**config.mk**
```make
export PLATFORM = ihp-sg13g2
export DESIGN_NAME = usb_out_ep_rx
export DESIGN_NICKNAME = d
export VERILOG_FILES = /design/src/rtl/usb_ep_pkg.sv /design/src/rtl/usb_ep_fifo.sv /design/src/rtl/usb_out_ep_rx.sv
export SDC_FILE = /design/constraint.sdc
export NUM_CORES = 1
export LEC_CHECK = 0
export ABC_AREA = 1
export BUFFER_PORTS_ARGS = -buffer_cell sg13g2_buf_2
export CAP_MARGIN = 15
export CORE_UTILIZATION = 45
export CTS_BUF_LIST = sg13g2_buf_2
export DETAILED_ROUTE_END_ITERATION = 8
export PLACE_DENSITY_LB_ADDON = 0.05
export SLEW_MARGIN = 20
export SYNTH_ARGS = -nofsm -noshare
export SYNTH_HDL_FRONTEND = slang
export SYNTH_HIERARCHICAL = 1
export SYNTH_SLANG_ARGS = --single-unit
```
**constraint.sdc**
```tcl
create_clock -name clk -period 4.7 [get_ports clk]
set_input_delay 0.705 -clock clk [delete_from_list [all_inputs] [get_ports clk]]
set_output_delay 0.705 -clock clk [all_outputs]
set_load 0.03 [all_outputs]
```
**src/rtl/usb_ep_pkg.sv**
```systemverilog
// Shared types and constants for the USB OUT-endpoint receive path.
package usb_ep_pkg;

   localparam int unsigned DATA_W  = 8;
   localparam int unsigned ENDPT_W = 4;
   localparam int unsigned LEN_W   = 11;

   localparam logic [LEN_W-1:0] LEN_MAX = 11'd2047;

   typedef enum logic [1:0] {
      IDLE  = 2'd0,
      RECV  = 2'd1,
      DROP  = 2'd2,
      FLUSH = 2'd3
   } ep_state_t;

   typedef struct packed {
      logic              last;
      logic [DATA_W-1:0] data;
   } fifo_entry_t;

endpackage

```
**src/rtl/usb_ep_fifo.sv**
```systemverilog
// Synchronous FIFO of {last, data} entries; pointers carry one extra MSB
// so that full and empty can be told apart when the indices match.
module usb_ep_fifo
   import usb_ep_pkg::*;
#(
   parameter int unsigned DEPTH = 64
) (
   input  logic        clk,
   input  logic        rst_n,
   input  logic        i_push,
   input  fifo_entry_t i_wr,
   input  logic        i_pop,
   output fifo_entry_t o_rd,
   output logic        o_full,
   output logic        o_empty
);

   localparam int unsigned AW = $clog2(DEPTH);
   localparam logic [AW:0] PTR_ONE = {{AW{1'b0}}, 1'b1};

   fifo_entry_t r_mem [DEPTH];
   logic [AW:0] r_wp;
   logic [AW:0] r_rp;
   logic        w_pop;

   assign w_pop   = i_pop && !o_empty;
   assign o_empty = (r_wp == r_rp);
   assign o_full  = (r_wp[AW] != r_rp[AW]) && (r_wp[AW-1:0] == r_rp[AW-1:0]);
   assign o_rd    = r_mem[r_rp[AW-1:0]];

   // Pointer update; wrap-around is plain overflow of the extended pointer.
   always_ff @(posedge clk or negedge rst_n) begin
      if (!rst_n) begin
         r_wp <= '0;
         r_rp <= '0;
      end else begin
         if (i_push) begin
            r_wp <= r_wp + PTR_ONE;
         end
         if (w_pop) begin
            r_rp <= r_rp + PTR_ONE;
         end
      end
   end

   // Storage write port.
   always_ff @(posedge clk) begin
      if (i_push) begin
         r_mem[r_wp[AW-1:0]] <= i_wr;
      end
   end

endmodule

```
**src/rtl/usb_out_ep_rx.sv**
```systemverilog
// OUT-endpoint receive path: USB core rx handshake -> stage byte -> FIFO -> stream.
// Define USB_RX_PKT_LEN_EN to add the pkt_len / pkt_len_vld packet length report.
module usb_out_ep_rx
   import usb_ep_pkg::*;
#(
   parameter int unsigned        DEPTH = 64,
   parameter logic [ENDPT_W-1:0] ENDPT = 4'd1
) (
   input  logic               clk,
   input  logic               rst_n,
   input  logic [ENDPT_W-1:0] endpt,
   input  logic               rxact,
   input  logic               rxval,
   input  logic [DATA_W-1:0]  rxdat,
   output logic               rxrdy,
   output logic               out_valid,
   output logic [DATA_W-1:0]  out_data,
   output logic               out_last,
   input  logic               out_ready,
   output logic               zlp
`ifdef USB_RX_PKT_LEN_EN
   ,
   output logic [LEN_W-1:0]   pkt_len,
   output logic               pkt_len_vld
`endif
);

   ep_state_t          r_state;
   logic               r_stage_vld;
   logic [DATA_W-1:0]  r_stage_data;
   logic               r_zlp;

   logic               w_acc;
   logic               w_push;
   logic               w_end_push;
   logic               w_zlp_evt;
   logic               w_full;
   logic               w_empty;
   fifo_entry_t        w_wr_entry;
   fifo_entry_t        w_rd_entry;

   usb_ep_fifo #(.DEPTH(DEPTH)) u_fifo (
      .clk     (clk),
      .rst_n   (rst_n),
      .i_push  (w_push),
      .i_wr    (w_wr_entry),
      .i_pop   (out_ready),
      .o_rd    (w_rd_entry),
      .o_full  (w_full),
      .o_empty (w_empty)
   );

   assign out_valid = !w_empty;
   assign out_data  = w_empty ? 8'd0 : w_rd_entry.data;
   assign out_last  = w_empty ? 1'b0 : w_rd_entry.last;
   assign zlp       = r_zlp;

   // Ready depends only on registered state, never on rxval.
   always_comb begin
      case (r_state)
         RECV:    rxrdy = !r_stage_vld || !w_full;
         DROP:    rxrdy = 1'b1;
         default: rxrdy = 1'b0;
      endcase
   end

   assign w_acc     = (r_state == RECV) && rxact && rxval && rxrdy;
   assign w_zlp_evt = (r_state == RECV) && !rxact && !r_stage_vld;

   // FIFO write: a new byte evicts the held one; packet end pushes it as last.
   always_comb begin
      w_push          = 1'b0;
      w_end_push      = 1'b0;
      w_wr_entry.last = 1'b0;
      w_wr_entry.data = r_stage_data;
      case (r_state)
         RECV: begin
            if (rxact) begin
               w_push = w_acc && r_stage_vld;
            end else if (r_stage_vld && !w_full) begin
               w_push          = 1'b1;
               w_end_push      = 1'b1;
               w_wr_entry.last = 1'b1;
            end else begin
               w_push = 1'b0;
            end
         end
         FLUSH: begin
            if (!w_full) begin
               w_push          = 1'b1;
               w_end_push      = 1'b1;
               w_wr_entry.last = 1'b1;
            end else begin
               w_push = 1'b0;
            end
         end
         default: w_push = 1'b0;
      endcase
   end

   // Endpoint FSM with stage register and zero-length-packet pulse.
   always_ff @(posedge clk or negedge rst_n) begin
      if (!rst_n) begin
         r_state      <= IDLE;
         r_stage_vld  <= 1'b0;
         r_stage_data <= 8'd0;
         r_zlp        <= 1'b0;
      end else begin
         r_zlp <= 1'b0;
         case (r_state)
            IDLE: begin
               if (rxact) begin
                  r_state <= (endpt == ENDPT) ? RECV : DROP;
               end
            end
            RECV: begin
               if (w_acc) begin
                  r_stage_data <= rxdat;
                  r_stage_vld  <= 1'b1;
               end else if (w_zlp_evt) begin
                  r_zlp   <= 1'b1;
                  r_state <= IDLE;
               end else if (w_end_push) begin
                  r_stage_vld <= 1'b0;
                  r_state     <= IDLE;
               end else if (!rxact) begin
                  r_state <= FLUSH;
               end
            end
            DROP: begin
               if (!rxact) begin
                  r_state <= IDLE;
               end
            end
            FLUSH: begin
               if (w_end_push) begin
                  r_stage_vld <= 1'b0;
                  r_state     <= IDLE;
               end
            end
            default: r_state <= IDLE;
         endcase
      end
   end

`ifdef USB_RX_PKT_LEN_EN
   logic [LEN_W-1:0] r_cnt;
   logic [LEN_W-1:0] r_pkt_len;
   logic             r_pkt_len_vld;

   assign pkt_len     = r_pkt_len;
   assign pkt_len_vld = r_pkt_len_vld;

   // Saturating byte count of the current packet, reported at packet end.
   always_ff @(posedge clk or negedge rst_n) begin
      if (!rst_n) begin
         r_cnt         <= 11'd0;
         r_pkt_len     <= 11'd0;
         r_pkt_len_vld <= 1'b0;
      end else begin
         r_pkt_len_vld <= 1'b0;
         if (r_state == IDLE) begin
            r_cnt <= 11'd0;
         end else if (w_acc && (r_cnt != LEN_MAX)) begin
            r_cnt <= r_cnt + 11'd1;
         end
         if (w_end_push || w_zlp_evt) begin
            r_pkt_len_vld <= 1'b1;
            r_pkt_len     <= r_cnt;
         end
      end
   end
`endif

endmodule

```
### Word level (Yosys, flattened, before mapping)

Memory sizes are Yosys's and may differ from the RTL's.
Cells that the tools add are included.

| operators by class | value |
|---|---|
| $add $sub $neg | 2 |
| equal/unequal tests | 13 |
| muxes and demuxes | 27 |
| reductions and logical operators | 19 |

Operators by type and width:

| cell | count |
|---|---|
| 2-bit 2-to-1 mux | 8 |
| 7-bit by 1-bit adder with 7-bit output (second input constant) | 2 |
| 1-bit 2-to-1 mux | 13 |
| 1-bit logical AND | 9 |
| 8-bit 2-to-1 mux | 1 |
| 2-bit != test (second input constant) | 4 |
| 1-bit case mux with 2 select lines | 4 |
| 2-bit case mux with 4 select lines | 1 |
| 7-bit == test | 1 |
| 6-bit == test | 1 |
| 5-bit AND reduction | 1 |
| 2-bit == test (second input constant) | 2 |
| 4-bit by 1-bit == test with 1-bit output (second input constant) | 1 |
| 1-bit zero test | 4 |
| 4-bit != test (second input constant) | 1 |
| 2-bit AND reduction | 2 |
| 3-bit != test (second input constant) | 1 |
| 2-bit by 1-bit == test with 1-bit output (second input constant) | 1 |
| 2-bit zero test | 1 |
| 2-bit nonzero test | 1 |
| 1-bit logical OR | 1 |
| 1-bit != test | 1 |

| word-level totals | value |
|---|---|
| bits in registers | 26 |
| memory bits (writable) | 576 |
| bits of input ports | 17 |
| output and inout port bits | 12 |
| logic and storage cells | 68 |
| memories kept | 1 |

Memories:

| name | words | width | read ports | clocked after memory_dff | wr ports | line | text |
|---|---|---|---|---|---|---|---|
| u_fifo.r_mem | 64 | 9 | 1 | 0 | 1 | usb_ep_fifo.sv:21 | `fifo_entry_t r_mem [DEPTH];` |

### Logic depth before layout (Yosys ltp)

Gate-level depths: netlist of run 1.

| logic depth | value |
|---|---|
| depth after elaboration | 11 |
| mapped depth | 20 |
| mapped depth without buffers | 13 |

### Cells and area by module

Netlist of run 1, hierarchy kept.

By module, submodules not included:

| module | times used | cells each | area each (sq um) | sequential area each (sq um) |
|---|---|---|---|---|
| usb_ep_fifo | 1 | 3419 | 54208.6 | 28903.4 |
| usb_out_ep_rx | 1 | 91 | 1322.7 | 587.9 |

### Worst setup path before layout of run 1

No wires, ideal clock.

| timing | value |
|---|---|
| kind | input to register |
| start point | in rxval |
| end point | mem u_fifo/r_mem[5][0] (netlist bit) |
| library setup time | 128 ps |
| data arrival time | 1908 ps |
| required time | 4572 ps |
| slack | 2663 ps |
| stages | 13 |
| path buffers | 6 |
| path through | nand4_1 > nand2b_2 > buf_8 > buf_16 > o21ai_1 > buf_8 > nand2_2 > nor3_1 > buf_4 > nand2_1 > buf_4 > buf_4 > o21ai_1 |

| between the ends | value |
|---|---|
| word-level cells in the longest chain between the ends | 7 |

RTL lines:

| item | line | text |
|---|---|---|
| from (decl) | usb_out_ep_rx.sv:13 | `input logic rxval,` |
| 1-bit logical AND (2 in series) | usb_out_ep_rx.sv:67 | `assign w_acc = (r_state == RECV) && rxact && rxval && rxrdy;` |
| 1-bit logical AND | usb_out_ep_rx.sv:79 | `w_push = w_acc && r_stage_vld;` |
| 1-bit 2-to-1 mux | usb_out_ep_rx.sv:78 | `if (rxact) begin` |
| 1-bit case mux with 2 select lines | usb_out_ep_rx.sv:76 | `case (r_state)` |
| net w_push | usb_out_ep_rx.sv:34 | `logic w_push;` |
| 1-bit 2-to-1 mux | usb_ep_fifo.sv:48 | `if (i_push) begin` |
| 1-bit 2-to-1 mux (not written as such) | usb_ep_fifo.sv:49 | `r_mem[r_wp[AW-1:0]] <= i_wr;` |
| to (decl) | usb_ep_fifo.sv:21 |  |

The timed path passes the listed nets, and every way through them passes these cells.

==> flow_results.xml, run 1 <==
<?xml version="1.0" encoding="UTF-8"?>
<metrics>
  <group name="run_status">
    <metric name="result_of_the_run" unit="">complete, but fails checks</metric>
    <metric name="failing_checks" unit="">max-fanout violations</metric>
  </group>
  <group name="detailed_routing">
    <metric name="wire_per_inst" unit="um">27.72</metric>
    <metric name="ant_nets" unit="">0</metric>
    <metric name="vias" unit="">24770</metric>
    <metric name="drtIter0Drc" unit="">1398</metric>
    <metric name="remaining_drc_errors" unit="">0</metric>
    <metric name="viasPerCell" unit="">5.587</metric>
    <metric name="detail_route.first_pass.iterations" unit="">4</metric>
    <metric name="finalWirelength" unit="um">122900</metric>
  </group>
  <group name="synth">
    <metric name="post_synth_num_cell_types" unit="">29</metric>
    <metric name="mappedNetlistArea" unit="um2">55530</metric>
    <metric name="synth.ff_latch_count" unit="">602</metric>
    <metric name="netlist_instances" unit="">3510</metric>
    <metric name="yosysWarningCount" unit="">4</metric>
    <metric name="synth_seq_area_share" unit="%">53.11</metric>
    <metric name="avgSynthCellArea" unit="um2">15.82</metric>
    <metric name="synth_top_cell_by_area" unit="">sg13g2_dfrbpq_1</metric>
    <metric name="top_cells_by_area_in_the_synthesized_netlist" unit="">sg13g2_dfrbpq_1, sg13g2_nand2_1, sg13g2_o21ai_1, sg13g2_nand3_1, sg13g2_buf_4</metric>
    <metric name="synth_top_cell_area_share" unit="%">53.11</metric>
  </group>
  <group name="sta">
    <metric name="timing.fmax" unit="MHz">251.7</metric>
    <metric name="setup-tns-final" unit="ps">0</metric>
    <metric name="setup_viol" unit="">0</metric>
    <metric name="fanout_violations" unit="">1</metric>
    <metric name="layout_worst_path_cycle_share" unit="%">84.54</metric>
    <metric name="timing.slew.headroom" unit="%">49.92</metric>
    <metric name="timing.final.crit_period" unit="ps">3974</metric>
    <metric name="finalClockSkew" unit="ps">41.61</metric>
    <metric name="tightestPinTransition" unit="ps">1256</metric>
    <metric name="report.final.slew_viol_count" unit="">0</metric>
    <metric name="hold_viol" unit="">0</metric>
    <metric name="grt_setup_unrepaired" unit="">false</metric>
  </group>
  <group name="global_route">
    <metric name="gr-usage-all-layers" unit="%">10.63</metric>
    <metric name="global_route.usage.metal4" unit="%">0.3362</metric>
    <metric name="globalRoutemetal3Util" unit="%">18.79</metric>
    <metric name="antenna_found_initial" unit="">0</metric>
    <metric name="maximum_number_of_pins_on_one_net_before_global_route_repair" unit="">17</metric>
    <metric name="overflow" unit="">0</metric>
    <metric name="grt.busiest_layer" unit="">Metal2</metric>
    <metric name="first_pass_grt_wire_length" unit="um">182000</metric>
    <metric name="global_route_metal2_usage" unit="%">23.79</metric>
    <metric name="grt_pass1_vias" unit="">25180</metric>
  </group>
  <group name="cells_and_area">
    <metric name="layout.nets" unit="">4387</metric>
    <metric name="footprint_of_the_multi_input_gates" unit="um2">20400</metric>
    <metric name="n_antenna_cell" unit="">0</metric>
    <metric name="final_core_util" unit="%">49.32</metric>
    <metric name="n_fill_cell" unit="">7484</metric>
    <metric name="final_layout_size_suffix_gt1_share" unit="%">6.294</metric>
    <metric name="syn_to_layout_area_delta" unit="%">8.381</metric>
    <metric name="final_area" unit="um2">60190</metric>
    <metric name="regArea" unit="um2">29490</metric>
  </group>
  <group name="setup_path">
    <metric name="critPathLaunchType" unit="">register</metric>
    <metric name="crit_slowest_cell" unit="">sg13g2_buf_1</metric>
    <metric name="cp.buffers_inverters" unit="">8</metric>
    <metric name="r2r_slack" unit="ps">850</metric>
    <metric name="cp_data_required_time" unit="ps">3990</metric>
    <metric name="worst_ep_arrival_time" unit="ps">3270</metric>
    <metric name="critPathMaxFanout" unit="">8</metric>
    <metric name="crit_family" unit="">buffers and inverters</metric>
    <metric name="critical_path.endpoint_type" unit="">output pin</metric>
    <metric name="slowest_stage_delay_on_critical_path" unit="ps">270</metric>
    <metric name="timing.setup.critical_path_class" unit="">register to output pin</metric>
    <metric name="cp_cell_sequence" unit="">inv_2 -&gt; buf_1 -&gt; buf_1 -&gt; buf_1 -&gt; buf_1 -&gt; buf_1 -&gt; buf_1 -&gt; nand2b_1 -&gt; nand3_1 -&gt; nand3_1 -&gt; nand2_1 -&gt; nand3_1 -&gt; nand3_1 -&gt; nand2_1 -&gt; nor2b_1 -&gt; buf_2</metric>
    <metric name="crit_path_frequent_cell" unit="">sg13g2_buf_1</metric>
  </group>
  <group name="floorplan">
    <metric name="design.core.area" unit="um2">122000</metric>
    <metric name="die_area" unit="um2">149200</metric>
    <metric name="floorplan.initialDensity" unit="%">45.51</metric>
    <metric name="die_w" unit="um">386.3</metric>
    <metric name="placement_rows" unit="">92</metric>
    <metric name="well_tap_count" unit="">0</metric>
    <metric name="die_height" unit="um">386.3</metric>
    <metric name="boundaryPins" unit="">29</metric>
  </group>
  <group name="power">
    <metric name="max-vdd-ir-drop" unit="mV">10.73</metric>
    <metric name="power.share.clock" unit="%">14.5</metric>
    <metric name="leakage" unit="uW">3.996</metric>
    <metric name="net_switching_component_of_the_power" unit="uW">5220</metric>
    <metric name="sw_frac_of_total" unit="%">33.26</metric>
    <metric name="seq_power_share" unit="%">54.2</metric>
    <metric name="power.internal" unit="uW">10470</metric>
    <metric name="powerDensity" unit="nW/um2">260.7</metric>
    <metric name="total_power" unit="uW">15690</metric>
    <metric name="power.share.combinational" unit="%">31.3</metric>
  </group>
  <group name="cts">
    <metric name="worst_setup_hold_path_clk_slew" unit="ps">50</metric>
    <metric name="htree_num_levels" unit="">5</metric>
    <metric name="ctsLongestPathBuffers" unit="">4</metric>
    <metric name="insertion_delay_to_the_later_sink_of_the_worst_skew_pair" unit="ps">730</metric>
    <metric name="cts_tree" unit="">built</metric>
    <metric name="tritoncts.num_buffers" unit="">198</metric>
    <metric name="cts_num_sinks" unit="">602</metric>
    <metric name="cts.root.buffer_cell" unit="">sg13g2_buf_2</metric>
  </group>
  <group name="placement">
    <metric name="post-dp-hpwl" unit="um">92260</metric>
    <metric name="numPortBuffers" unit="">28</metric>
    <metric name="placedInstanceArea" unit="um2">57940</metric>
    <metric name="final_weighted_congestion_in_routability_driven_placement" unit="">0.4755</metric>
  </group>
  <group name="run">
    <metric name="maxCapViolCount" unit="">0</metric>
  </group>
  <group name="min_path">
    <metric name="hp-class" unit="">input pin to register</metric>
  </group>
</metrics>
==> power by group through the flow <==
stage | clock, uW | sequential (uW) | combinational (uW)
2_1_floorplan | 0 | 8480 | 3570
3_3_place_gp | 0 | 8610 | 4940
3_5_place_dp | 0 | 8620 | 4940
4_1_cts | 2280 | 8500 | 4970
5_1_grt | 2550 | 8550 | 5550
6_report | 2280 | 8500 | 4910
==> synth_stat cells <==
cell / number
sg13g2_buf_1: 71
sg13g2_xor2_1: 3
sg13g2_inv_1: 123
sg13g2_and2_1: 1
sg13g2_buf_4: 150
sg13g2_buf_16: 11
sg13g2_inv_4: 2
sg13g2_tiehi: 1
sg13g2_nor2b_1: 73
sg13g2_buf_2: 55
sg13g2_nor2_1: 97
sg13g2_nand4_1: 2
sg13g2_buf_8: 50
sg13g2_o21ai_1: 612
sg13g2_nand3_1: 359
sg13g2_nor3_1: 22
sg13g2_dfrbpq_1: 602
sg13g2_nand2_1: 929
sg13g2_nand2b_1: 165
sg13g2_nand2_2: 17
sg13g2_xnor2_1: 11
sg13g2_nor3_2: 1
sg13g2_inv_8: 1
sg13g2_nor2_2: 5
sg13g2_a22oi_1: 7
sg13g2_nand2b_2: 1
sg13g2_a21oi_1: 130
sg13g2_a21oi_2: 2
sg13g2_inv_2: 7
==> through the flow <==
step	worst slack, ps	hold WS, ps	instances
after floorplan	2663	234.0	4085
after global placement	777.3	249.3	4167
after detailed placement	731.7	246.4	4167
after CTS	627.4	63.02	4430
after global routing	279.3	6.290	4433
final	726.4	174.9	4433
==> cells by family (layout without fill, tap and decap cells) <==
kind of cell	after synthesis	count (layout)	synth area share [%]
DFF	602	602	53.11
AOI/OAI and AO/OA	751	751	12.31
buffers and inverters	470	818	10.14
other	1	576	0.01307
and+or+nand+nor	1672	1672	24.06
xor gates and xnor gates	14	14	0.3659
==> sequential cells by signal (all words and copies together) (netlist names) <==
| signal | cells |
|---|---|
| r_stage_data | 8 |
| u_fifo/r_wp | 7 |
| zlp | 1 |
| u_fifo/r_mem | 576 |
| r_state | 2 |
| u_fifo/r_rp | 7 |
| r_stage_vld | 1 |
==> routing by layer <==
metal	vias up	routed length, um
Metal1	13050	-
Metal2	11280	60130
Metal3	434	58970
Metal4	2	3755
Metal5	-	4
==> path summary, 6_finish.rpt <==
| check | to | cells past startpoint | startpoint |
|---|---|---|---|
| worst min register to register | zlp$_DFF_PN0_ | 1 | r_stage_vld$_DFFE_PN0P_ |
| max in group asynchronous | u_fifo/r_wp[4]$_DFFE_PN0P_ | 4 | rst_n |
| worst max register to register | u_fifo/r_mem[1][4]$_DFFE_PP_ | 13 | u_fifo/r_rp[1]$_DFFE_PN0P_ |
| min in group asynchronous | zlp$_DFF_PN0_ | 1 | rst_n |
| worst min-delay path | r_stage_data[6]$_DFFE_PN0P_ | 3 | rxdat[6] |
| worst max-delay path | out_data[4] | 16 | u_fifo/r_rp[0]$_DFFE_PN0P_ |
==> cell usage in the layout (no fill, tap or decap) <==
master	count
sg13g2_a21oi_1	130
sg13g2_buf_4	1
sg13g2_nand4_1	2
sg13g2_dfrbpq_1	602
sg13g2_xnor2_1	11
sg13g2_a22oi_1	7
sg13g2_nand2b_1	165
sg13g2_tiehi	576
sg13g2_inv_8	1
sg13g2_nand3_1	359
sg13g2_buf_1	389
sg13g2_nor2_2	5
sg13g2_and2_1	1
sg13g2_o21ai_1	612
sg13g2_inv_4	3
sg13g2_nand2_1	929
sg13g2_nor2_1	97
sg13g2_nor3_2	1
sg13g2_a21oi_2	2
sg13g2_nand2_2	17
sg13g2_nand2b_2	1
sg13g2_nor2b_1	73
sg13g2_inv_1	173
sg13g2_xor2_1	3
sg13g2_nor3_1	22
sg13g2_dlygate4sd3_1	3
sg13g2_inv_2	10
sg13g2_buf_2	238
==> what timing repair did <==
item | 4_1_cts | 5_1_grt
hold buffers | 0 | 3
setup buffers | 0 | 0
hold endpoints to repair | 0 | 3
gates resized for setup | 0 | 0
==> layout make-up <==
type / instances / share of cell area, %
inverter: 133 / 1.263
tie: 576 / 6.946
timing repair buffer: 422 / 5.233
clock inverter: 54 / 0.5065
clock buffer: 209 / 3.150
sequential: 602 / 49.00
multi-input combinational: 2437 / 33.90
==> worst register-to-register path: stages, from the launching register on <==
cell             delay [ps]
sg13g2_dfrbpq_1         340
sg13g2_xnor2_1          130
sg13g2_nand3_1           70
sg13g2_nor3_2            50
sg13g2_nor2b_1          160
sg13g2_a21oi_2          110
sg13g2_nand2b_2         110
sg13g2_o21ai_1          550
sg13g2_nand2_2          190
sg13g2_nor3_1           980
sg13g2_nand2_1          540
sg13g2_buf_1            220
sg13g2_buf_1            140
sg13g2_o21ai_1          100
No activity file was read; power rests on OpenSTA's default activity.
==> inputs of run 2 (changes only) <==
==> constraint.sdc (replaced) <==
create_clock -name clk -period 3.3 [get_ports clk]
set_input_delay 0.495 -clock clk [delete_from_list [all_inputs] [get_ports clk]]
set_output_delay 0.495 -clock clk [all_outputs]
set_load 0.03 [all_outputs]
==> run 2 against run 1 <==
Against the previous run:
- worst hold slack better by 9.3 ps
- the flow still finishes with violations (max-fanout violations)
- worst setup slack worse by 470 ps
- largest power group unchanged
- non-clock buffer count is 52 higher
- largest cell class unchanged
- critical path type unchanged
- critical path depth is 3 lower
- cell area is 2.1% higher
==> flow_results.xml, run 2 (synthesis gave the netlist of run 1 again) <==
<?xml version="1.0" encoding="UTF-8"?>
<metrics>
  <group name="sta">
    <metric name="tightestPinTransition" unit="ps">946.4</metric>
    <metric name="fanout_violations" unit="">1</metric>
    <metric name="worst_slack" unit="ps">258.3</metric>
    <metric name="setup_viol" unit="">0</metric>
    <metric name="finalClockSkew" unit="ps">45.86</metric>
    <metric name="hold_viol" unit="">0</metric>
    <metric name="timing.final.crit_period" unit="ps">3042</metric>
    <metric name="report.final.slew_viol_count" unit="">0</metric>
    <metric name="timing.fmax" unit="MHz">328.8</metric>
    <metric name="layout_worst_path_cycle_share" unit="%">92.17</metric>
    <metric name="grt_setup_unrepaired" unit="">true</metric>
    <metric name="timing.slew.headroom" unit="%">62.26</metric>
  </group>
  <group name="setup_path">
    <metric name="timing.reg2reg.worst_path_depth" unit="">15</metric>
    <metric name="crit_start" unit="">u_fifo/r_rp[1]$_DFFE_PN0P_</metric>
    <metric name="slowest_stage_delay_on_critical_path" unit="ps">210</metric>
    <metric name="cp_data_required_time" unit="ps">2800</metric>
    <metric name="critPathLaunchType" unit="">register</metric>
    <metric name="critical_path.endpoint_type" unit="">output pin</metric>
    <metric name="crit_slowest_cell" unit="">sg13g2_dfrbpq_1</metric>
    <metric name="crit_path_frequent_cell" unit="">sg13g2_nand3_1</metric>
    <metric name="critPathMaxFanout" unit="">8</metric>
    <metric name="worst_ep_arrival_time" unit="ps">2550</metric>
    <metric name="r2r_start" unit="">u_fifo/r_wp[0]$_DFFE_PN0P_</metric>
    <metric name="cp_cell_sequence" unit="">buf_4 -&gt; buf_2 -&gt; buf_1 -&gt; nand3_1 -&gt; nand2_1 -&gt; nor2_1 -&gt; nand2_1 -&gt; nand3_1 -&gt; nand3_1 -&gt; nand3_1 -&gt; nand2_1 -&gt; nor2b_2 -&gt; buf_2</metric>
    <metric name="timing.setup.critical_path_class" unit="">register to output pin</metric>
  </group>
  <group name="cts">
    <metric name="cts_num_sinks" unit="">602</metric>
    <metric name="cts_tree" unit="">built</metric>
    <metric name="insertion_delay_to_the_later_sink_of_the_worst_skew_pair" unit="ps">730</metric>
    <metric name="cts.root.buffer_cell" unit="">sg13g2_buf_2</metric>
    <metric name="ctsLongestPathBuffers" unit="">4</metric>
    <metric name="htree_num_levels" unit="">5</metric>
    <metric name="worst_setup_hold_path_clk_slew" unit="ps">60</metric>
    <metric name="tritoncts.num_buffers" unit="">199</metric>
  </group>
  <group name="global_route">
    <metric name="gr-usage-all-layers" unit="%">10.78</metric>
    <metric name="maximum_number_of_pins_on_one_net_before_global_route_repair" unit="">17</metric>
    <metric name="overflow" unit="">0</metric>
    <metric name="antenna_found_initial" unit="">0</metric>
    <metric name="first_pass_grt_wire_length" unit="um">183700</metric>
    <metric name="grt_pass1_vias" unit="">25300</metric>
  </group>
  <group name="placement">
    <metric name="numPortBuffers" unit="">28</metric>
    <metric name="place_ws" unit="ps">56.07</metric>
    <metric name="post-dp-hpwl" unit="um">93880</metric>
    <metric name="final_weighted_congestion_in_routability_driven_placement" unit="">0.4959</metric>
  </group>
  <group name="floorplan">
    <metric name="die_height" unit="um">386.3</metric>
    <metric name="well_tap_count" unit="">0</metric>
    <metric name="floorplan.initialDensity" unit="%">45.51</metric>
    <metric name="design.core.area" unit="um2">122000</metric>
    <metric name="die_w" unit="um">386.3</metric>
    <metric name="boundaryPins" unit="">29</metric>
    <metric name="placement_rows" unit="">92</metric>
    <metric name="die_area" unit="um2">149200</metric>
  </group>
  <group name="detailed_routing">
    <metric name="remaining_drc_errors" unit="">0</metric>
    <metric name="wire_per_inst" unit="um">27.85</metric>
    <metric name="drtIter0Drc" unit="">1318</metric>
    <metric name="finalWirelength" unit="um">125200</metric>
    <metric name="detail_route.first_pass.iterations" unit="">4</metric>
    <metric name="viasPerCell" unit="">5.567</metric>
    <metric name="ant_nets" unit="">0</metric>
    <metric name="vias" unit="">25020</metric>
  </group>
  <group name="min_path">
    <metric name="hold_depth" unit="">6</metric>
    <metric name="hp-class" unit="">input pin to register</metric>
    <metric name="hold_path.startpoint" unit="">endpt[1]</metric>
  </group>
  <group name="cells_and_area">
    <metric name="syn_to_layout_area_delta" unit="%">10.68</metric>
    <metric name="n_antenna_cell" unit="">0</metric>
    <metric name="regArea" unit="um2">29490</metric>
    <metric name="n_fill_cell" unit="">7382</metric>
    <metric name="largest_register_ffs" unit="">576</metric>
    <metric name="final_layout_size_suffix_gt1_share" unit="%">9.435</metric>
    <metric name="layout.nets" unit="">4440</metric>
    <metric name="mostFrequentLayoutCells" unit="">sg13g2_nand2_1, sg13g2_o21ai_1, sg13g2_dfrbpq_1, sg13g2_tiehi, sg13g2_nand3_1</metric>
    <metric name="layout_commonest_cell" unit="">sg13g2_nand2_1</metric>
    <metric name="footprint_of_the_multi_input_gates" unit="um2">20470</metric>
  </group>
  <group name="run_status">
    <metric name="failing_checks" unit="">max-fanout violations</metric>
    <metric name="result_of_the_run" unit="">complete, but fails checks</metric>
  </group>
  <group name="run">
    <metric name="maxCapViolCount" unit="">0</metric>
  </group>
  <group name="power">
    <metric name="powerDensity" unit="nW/um2">375.5</metric>
    <metric name="max-vdd-ir-drop" unit="mV">11.73</metric>
    <metric name="total_power" unit="uW">23080</metric>
    <metric name="leakage" unit="uW">3.953</metric>
  </group>
</metrics>
## run 2: cell count changes in the layout (fill, tap and decap cells not counted), sizes merged
cell / before / now
buf: 628 / 669
dlygate4sd3: 3 / 14
inv: 187 / 196
## run 2: what timing repair did
action	in CTS	in global routing
gates resized for setup	68	131
hold endpoints to repair	17	3
setup buffers	4	3
pin swaps	13	35
hold buffers	11	3
endpoints found under the setup margin	9	34
## run 2: metal layers
layer   up-vias  routed length, um  GRT usage (%)
Metal3      418              59590          19.07
Metal4        7               3551         0.2017
Metal5        -                 97              0
Metal2    11420              61930          24.25
Metal1    13180                  -              -
## run 2: worst max-delay path, delay by kind of cell (launching register included)
family        cells  cell delay (ps)
buf+inv           4              660
flops             1              210
simple gates      9              970
## run 2: worst paths after layout
check,endpoint,slack [ps]
max,out_last,260
min,r_state[1]$_DFFE_PN0P_,180
max reg2reg,u_fifo/r_mem[12][1]$_DFFE_PP_,260
min reg2reg,zlp$_DFF_PN0_,260
max in group asynchronous,u_fifo/r_wp[5]$_DFFE_PN0P_,2250
min in group asynchronous,r_stage_vld$_DFFE_PN0P_,410
## run 2: stage by stage
stage	utilization (%)	hold WS, ps	TNS, ps	instance area [um2]	cells
floorplan	-	234.0	0	59700	4085
global placement	47.70	249.2	0	58210	4201
detailed placement	47.70	242.7	0	58210	4201
CTS	49.85	16.43	0	60830	4488
global route	50.37	59.28	-104.1	61460	4494
finish	50.37	184.2	0	61460	4494
## run 2: where the power goes
| group | internal, uW | total (uW) | switching, uW |
|---|---|---|---|
| registers | 11600 | 12100 | 453 |
| clock network | 1310 | 3270 | 1960 |
| logic | 2500 | 7730 | 5230 |
## run 2: area by class of cell
class                      instances  area share, %
clock buffer                     209          3.085
clock inverter                    63         0.5727
inverter                         133          1.249
multi-input combinational       2437          33.30
sequential                       602          47.99
tie                              576          6.801
timing repair buffer             474          7.002
==> inputs of run 3 (changes only) <==
--- a/config.mk
+++ b/config.mk
@@ -6,12 +6,13 @@
 export NUM_CORES = 1
 export LEC_CHECK = 0
 export ABC_AREA = 1
-export BUFFER_PORTS_ARGS = -buffer_cell sg13g2_buf_2
+export BUFFER_PORTS_ARGS = -buffer_cell sg13g2_buf_4
 export CAP_MARGIN = 15
 export CORE_UTILIZATION = 45
 export CTS_BUF_LIST = sg13g2_buf_2
 export DETAILED_ROUTE_END_ITERATION = 8
 export PLACE_DENSITY_LB_ADDON = 0.05
+export RECOVER_POWER = 25
 export SLEW_MARGIN = 20
 export SYNTH_ARGS = -nofsm -noshare
 export SYNTH_HDL_FRONTEND = slang
==> run 3 against run 2 <==
Against the previous run:
- the flow still finishes with violations (max-fanout violations)
- register-to-register slack improved by 30 ps
- worst hold slack got worse by 58 ps
- maximum frequency decreased by 0.13%
- clock-buffer cell count unchanged
- first-iteration DRC count decreased by 0.68%
- clock skew decreased by 8.2 ps
- global-route usage about the same
- non-clock buffer count decreased by 5
- total power increased by 1.1%
- sequential share of layout area decreased by 0.35 points
- core utilization increased by 0.37 points
- clock power about the same
- critical endpoint is now out_data[4]
- largest power group unchanged
==> flow_results.xml, run 3 (synthesis gave the netlist of run 1 again) <==
<?xml version="1.0" encoding="UTF-8"?>
<metrics>
  <group name="power">
    <metric name="powerDensity" unit="nW/um2">377.0</metric>
    <metric name="power.internal" unit="uW">15670</metric>
    <metric name="sw_frac_of_total" unit="%">32.85</metric>
    <metric name="power.share.combinational" unit="%">34.2</metric>
    <metric name="seq_power_share" unit="%">51.7</metric>
    <metric name="leakage" unit="uW">3.948</metric>
    <metric name="max-vdd-ir-drop" unit="mV">14.67</metric>
    <metric name="total_power" unit="uW">23340</metric>
    <metric name="power.share.clock" unit="%">14.1</metric>
    <metric name="net_switching_component_of_the_power" unit="uW">7668</metric>
  </group>
  <group name="cts">
    <metric name="cts_tree" unit="">built</metric>
    <metric name="cts.root.buffer_cell" unit="">sg13g2_buf_2</metric>
    <metric name="insertion_delay_to_the_later_sink_of_the_worst_skew_pair" unit="ps">750</metric>
    <metric name="tritoncts.num_buffers" unit="">200</metric>
    <metric name="worst_setup_hold_path_clk_slew" unit="ps">60</metric>
    <metric name="htree_num_levels" unit="">5</metric>
    <metric name="ctsLongestPathBuffers" unit="">4</metric>
    <metric name="cts_num_sinks" unit="">602</metric>
  </group>
  <group name="sta">
    <metric name="finalClockSkew" unit="ps">37.68</metric>
    <metric name="timing.final.crit_period" unit="ps">3046</metric>
    <metric name="timing.slew.headroom" unit="%">71.09</metric>
    <metric name="report.final.slew_viol_count" unit="">0</metric>
    <metric name="setup_viol" unit="">0</metric>
    <metric name="timing.fmax" unit="MHz">328.3</metric>
    <metric name="tightestPinTransition" unit="ps">724.9</metric>
    <metric name="hold_viol" unit="">0</metric>
    <metric name="layout_worst_path_cycle_share" unit="%">92.30</metric>
    <metric name="fanout_violations" unit="">1</metric>
  </group>
  <group name="setup_path">
    <metric name="critical_path.endpoint_type" unit="">output pin</metric>
    <metric name="crit_start" unit="">u_fifo/r_rp[0]$_DFFE_PN0P_</metric>
    <metric name="worst_ep_arrival_time" unit="ps">2550</metric>
    <metric name="timing.setup.critical_path_class" unit="">register to output pin</metric>
    <metric name="cp_data_required_time" unit="ps">2800</metric>
    <metric name="critPathLaunchType" unit="">register</metric>
    <metric name="critPathMaxFanout" unit="">8</metric>
    <metric name="r2r_start" unit="">u_fifo/r_rp[1]$_DFFE_PN0P_</metric>
    <metric name="timing.reg2reg.worst_path_depth" unit="">16</metric>
  </group>
  <group name="detailed_routing">
    <metric name="ant_nets" unit="">0</metric>
    <metric name="drtIter0Drc" unit="">1309</metric>
    <metric name="wire_per_inst" unit="um">27.85</metric>
    <metric name="vias" unit="">25000</metric>
    <metric name="finalWirelength" unit="um">124900</metric>
    <metric name="remaining_drc_errors" unit="">0</metric>
    <metric name="detail_route.first_pass.iterations" unit="">5</metric>
    <metric name="viasPerCell" unit="">5.572</metric>
  </group>
  <group name="floorplan">
    <metric name="floorplan.initialDensity" unit="%">45.51</metric>
    <metric name="boundaryPins" unit="">29</metric>
    <metric name="die_area" unit="um2">149200</metric>
    <metric name="design.core.area" unit="um2">122000</metric>
    <metric name="well_tap_count" unit="">0</metric>
    <metric name="die_height" unit="um">386.3</metric>
    <metric name="die_w" unit="um">386.3</metric>
    <metric name="placement_rows" unit="">92</metric>
  </group>
  <group name="cells_and_area">
    <metric name="n_antenna_cell" unit="">0</metric>
    <metric name="largest_register_ffs" unit="">576</metric>
    <metric name="n_fill_cell" unit="">7279</metric>
    <metric name="final_core_util" unit="%">50.74</metric>
    <metric name="syn_to_layout_area_delta" unit="%">11.50</metric>
    <metric name="layout.nets" unit="">4436</metric>
    <metric name="layout_commonest_cell" unit="">sg13g2_nand2_1</metric>
    <metric name="regArea" unit="um2">29490</metric>
    <metric name="mostFrequentLayoutCells" unit="">sg13g2_nand2_1, sg13g2_o21ai_1, sg13g2_dfrbpq_1, sg13g2_tiehi, sg13g2_nand3_1</metric>
    <metric name="final_layout_size_suffix_gt1_share" unit="%">9.697</metric>
    <metric name="footprint_of_the_multi_input_gates" unit="um2">20510</metric>
  </group>
  <group name="placement">
    <metric name="final_weighted_congestion_in_routability_driven_placement" unit="">0.4704</metric>
    <metric name="numPortBuffers" unit="">28</metric>
    <metric name="post-dp-hpwl" unit="um">93400</metric>
  </group>
  <group name="global_route">
    <metric name="overflow" unit="">0</metric>
    <metric name="gr-usage-all-layers" unit="%">10.79</metric>
    <metric name="antenna_found_initial" unit="">0</metric>
    <metric name="first_pass_grt_wire_length" unit="um">184300</metric>
    <metric name="maximum_number_of_pins_on_one_net_before_global_route_repair" unit="">17</metric>
    <metric name="grt_pass1_vias" unit="">25070</metric>
  </group>
  <group name="min_path">
    <metric name="hold_depth" unit="">5</metric>
    <metric name="hp-class" unit="">input pin to register</metric>
    <metric name="hold_path.startpoint" unit="">endpt[1]</metric>
  </group>
  <group name="run">
    <metric name="maxCapViolCount" unit="">0</metric>
  </group>
  <group name="run_status">
    <metric name="result_of_the_run" unit="">complete, but fails checks</metric>
    <metric name="failing_checks" unit="">max-fanout violations</metric>
  </group>
</metrics>
[run 3: cell count changes in the layout (fill, tap and decap cells not counted), moves of 2 or more]
| cell | previous run | this run |
|---|---|---|
| sg13g2_a21oi_1 | 129 | 126 |
| sg13g2_a21oi_2 | 3 | 6 |
| sg13g2_buf_2 | 303 | 244 |
| sg13g2_buf_4 | 42 | 79 |
| sg13g2_buf_8 | 16 | 35 |
| sg13g2_dlygate4sd3_1 | 14 | 11 |
| sg13g2_inv_1 | 179 | 170 |
| sg13g2_inv_2 | 13 | 16 |
| sg13g2_inv_4 | 3 | 6 |
| sg13g2_nand2_1 | 918 | 916 |
| sg13g2_nand2_2 | 28 | 30 |
| sg13g2_nor2_1 | 96 | 94 |
| sg13g2_nor2_2 | 6 | 8 |
[run 3: final cells by class]
| type | instances | area share, % |
|---|---|---|
| Tie cell | 576 | 6.752 |
| Clock inverter | 60 | 0.5714 |
| Sequential cell | 602 | 47.64 |
| Multi-Input combinational cell | 2437 | 33.12 |
| Inverter | 133 | 1.245 |
| Timing Repair Buffer | 469 | 7.610 |
| Clock buffer | 209 | 3.062 |
[run 3: repair_timing]
action / CTS / global route
hold buffers: 11 / 0
gates resized for setup: 86 / 159
setup endpoints to repair: 60 / 16
pin swaps: 10 / 43
endpoints found under the hold margin: 13 / 0
setup buffers: 4 / 10
[run 3: metal layers]
| layer | vias to the layer above | routed length, um | GRT usage [%] |
|---|---|---|---|
| Metal2 | 11420 | 62780 | 24.64 |
| Metal5 | - | 44 | 0 |
| Metal1 | 13180 | - | - |
| Metal3 | 395 | 59240 | 18.86 |
| Metal4 | 6 | 2879 | 0.09245 |
[run 3: path summary, 6_finish.rpt]
check / to / slack (ps)
setup reg to reg: u_fifo/r_mem[52][3]$_DFFE_PP_ / 290
min in group asynchronous: zlp$_DFF_PN0_ / 460
setup / recovery: out_data[4] / 250
max in group asynchronous: u_fifo/r_wp[5]$_DFFE_PN0P_ / 2500
hold / removal: r_state[0]$_DFFE_PN0P_ / 130
hold reg to reg: zlp$_DFF_PN0_ / 260
[run 3: worst max-delay path, cell delays in order, from the launching register on]
cell             delay (ps)
sg13g2_dfrbpq_2         260
sg13g2_buf_8            110
sg13g2_buf_4             90
sg13g2_buf_8             90
sg13g2_buf_8             90
sg13g2_buf_8             80
sg13g2_buf_4             90
sg13g2_a21oi_1           80
sg13g2_nand2_1           80
sg13g2_nand3_1           90
sg13g2_nand3_1          170
sg13g2_nand3_1          100
sg13g2_nand3_1          130
sg13g2_nand2_2           90
sg13g2_nor2b_1          120
sg13g2_buf_4            130
[run 3: through the flow]
stage	instance area, um2	hold slack [ps]	TNS (ps)	cells	setup slack, ps
after floorplan	59700	234.0	0	4085	1391
after global placement	58320	253.9	-6862	4192	-246.6
after detailed placement	58320	245.3	-6557	4192	-246.5
after CTS	61010	65.71	0	4476	2.613
after global routing	61920	18.59	-26.93	4486	-14.49
final	61920	126.2	0	4486	254.2
[run 3: power groups by stage]
stage | Combinational (uW) | Sequential, uW | Clock, uW
4_1_cts | 7470 | 12100 | 3280
3_5_place_dp | 7260 | 12200 | 0
2_1_floorplan | 5090 | 12100 | 0
5_1_grt | 8850 | 12100 | 3660
3_3_place_gp | 7270 | 12200 | 0
6_report | 7990 | 12100 | 3280
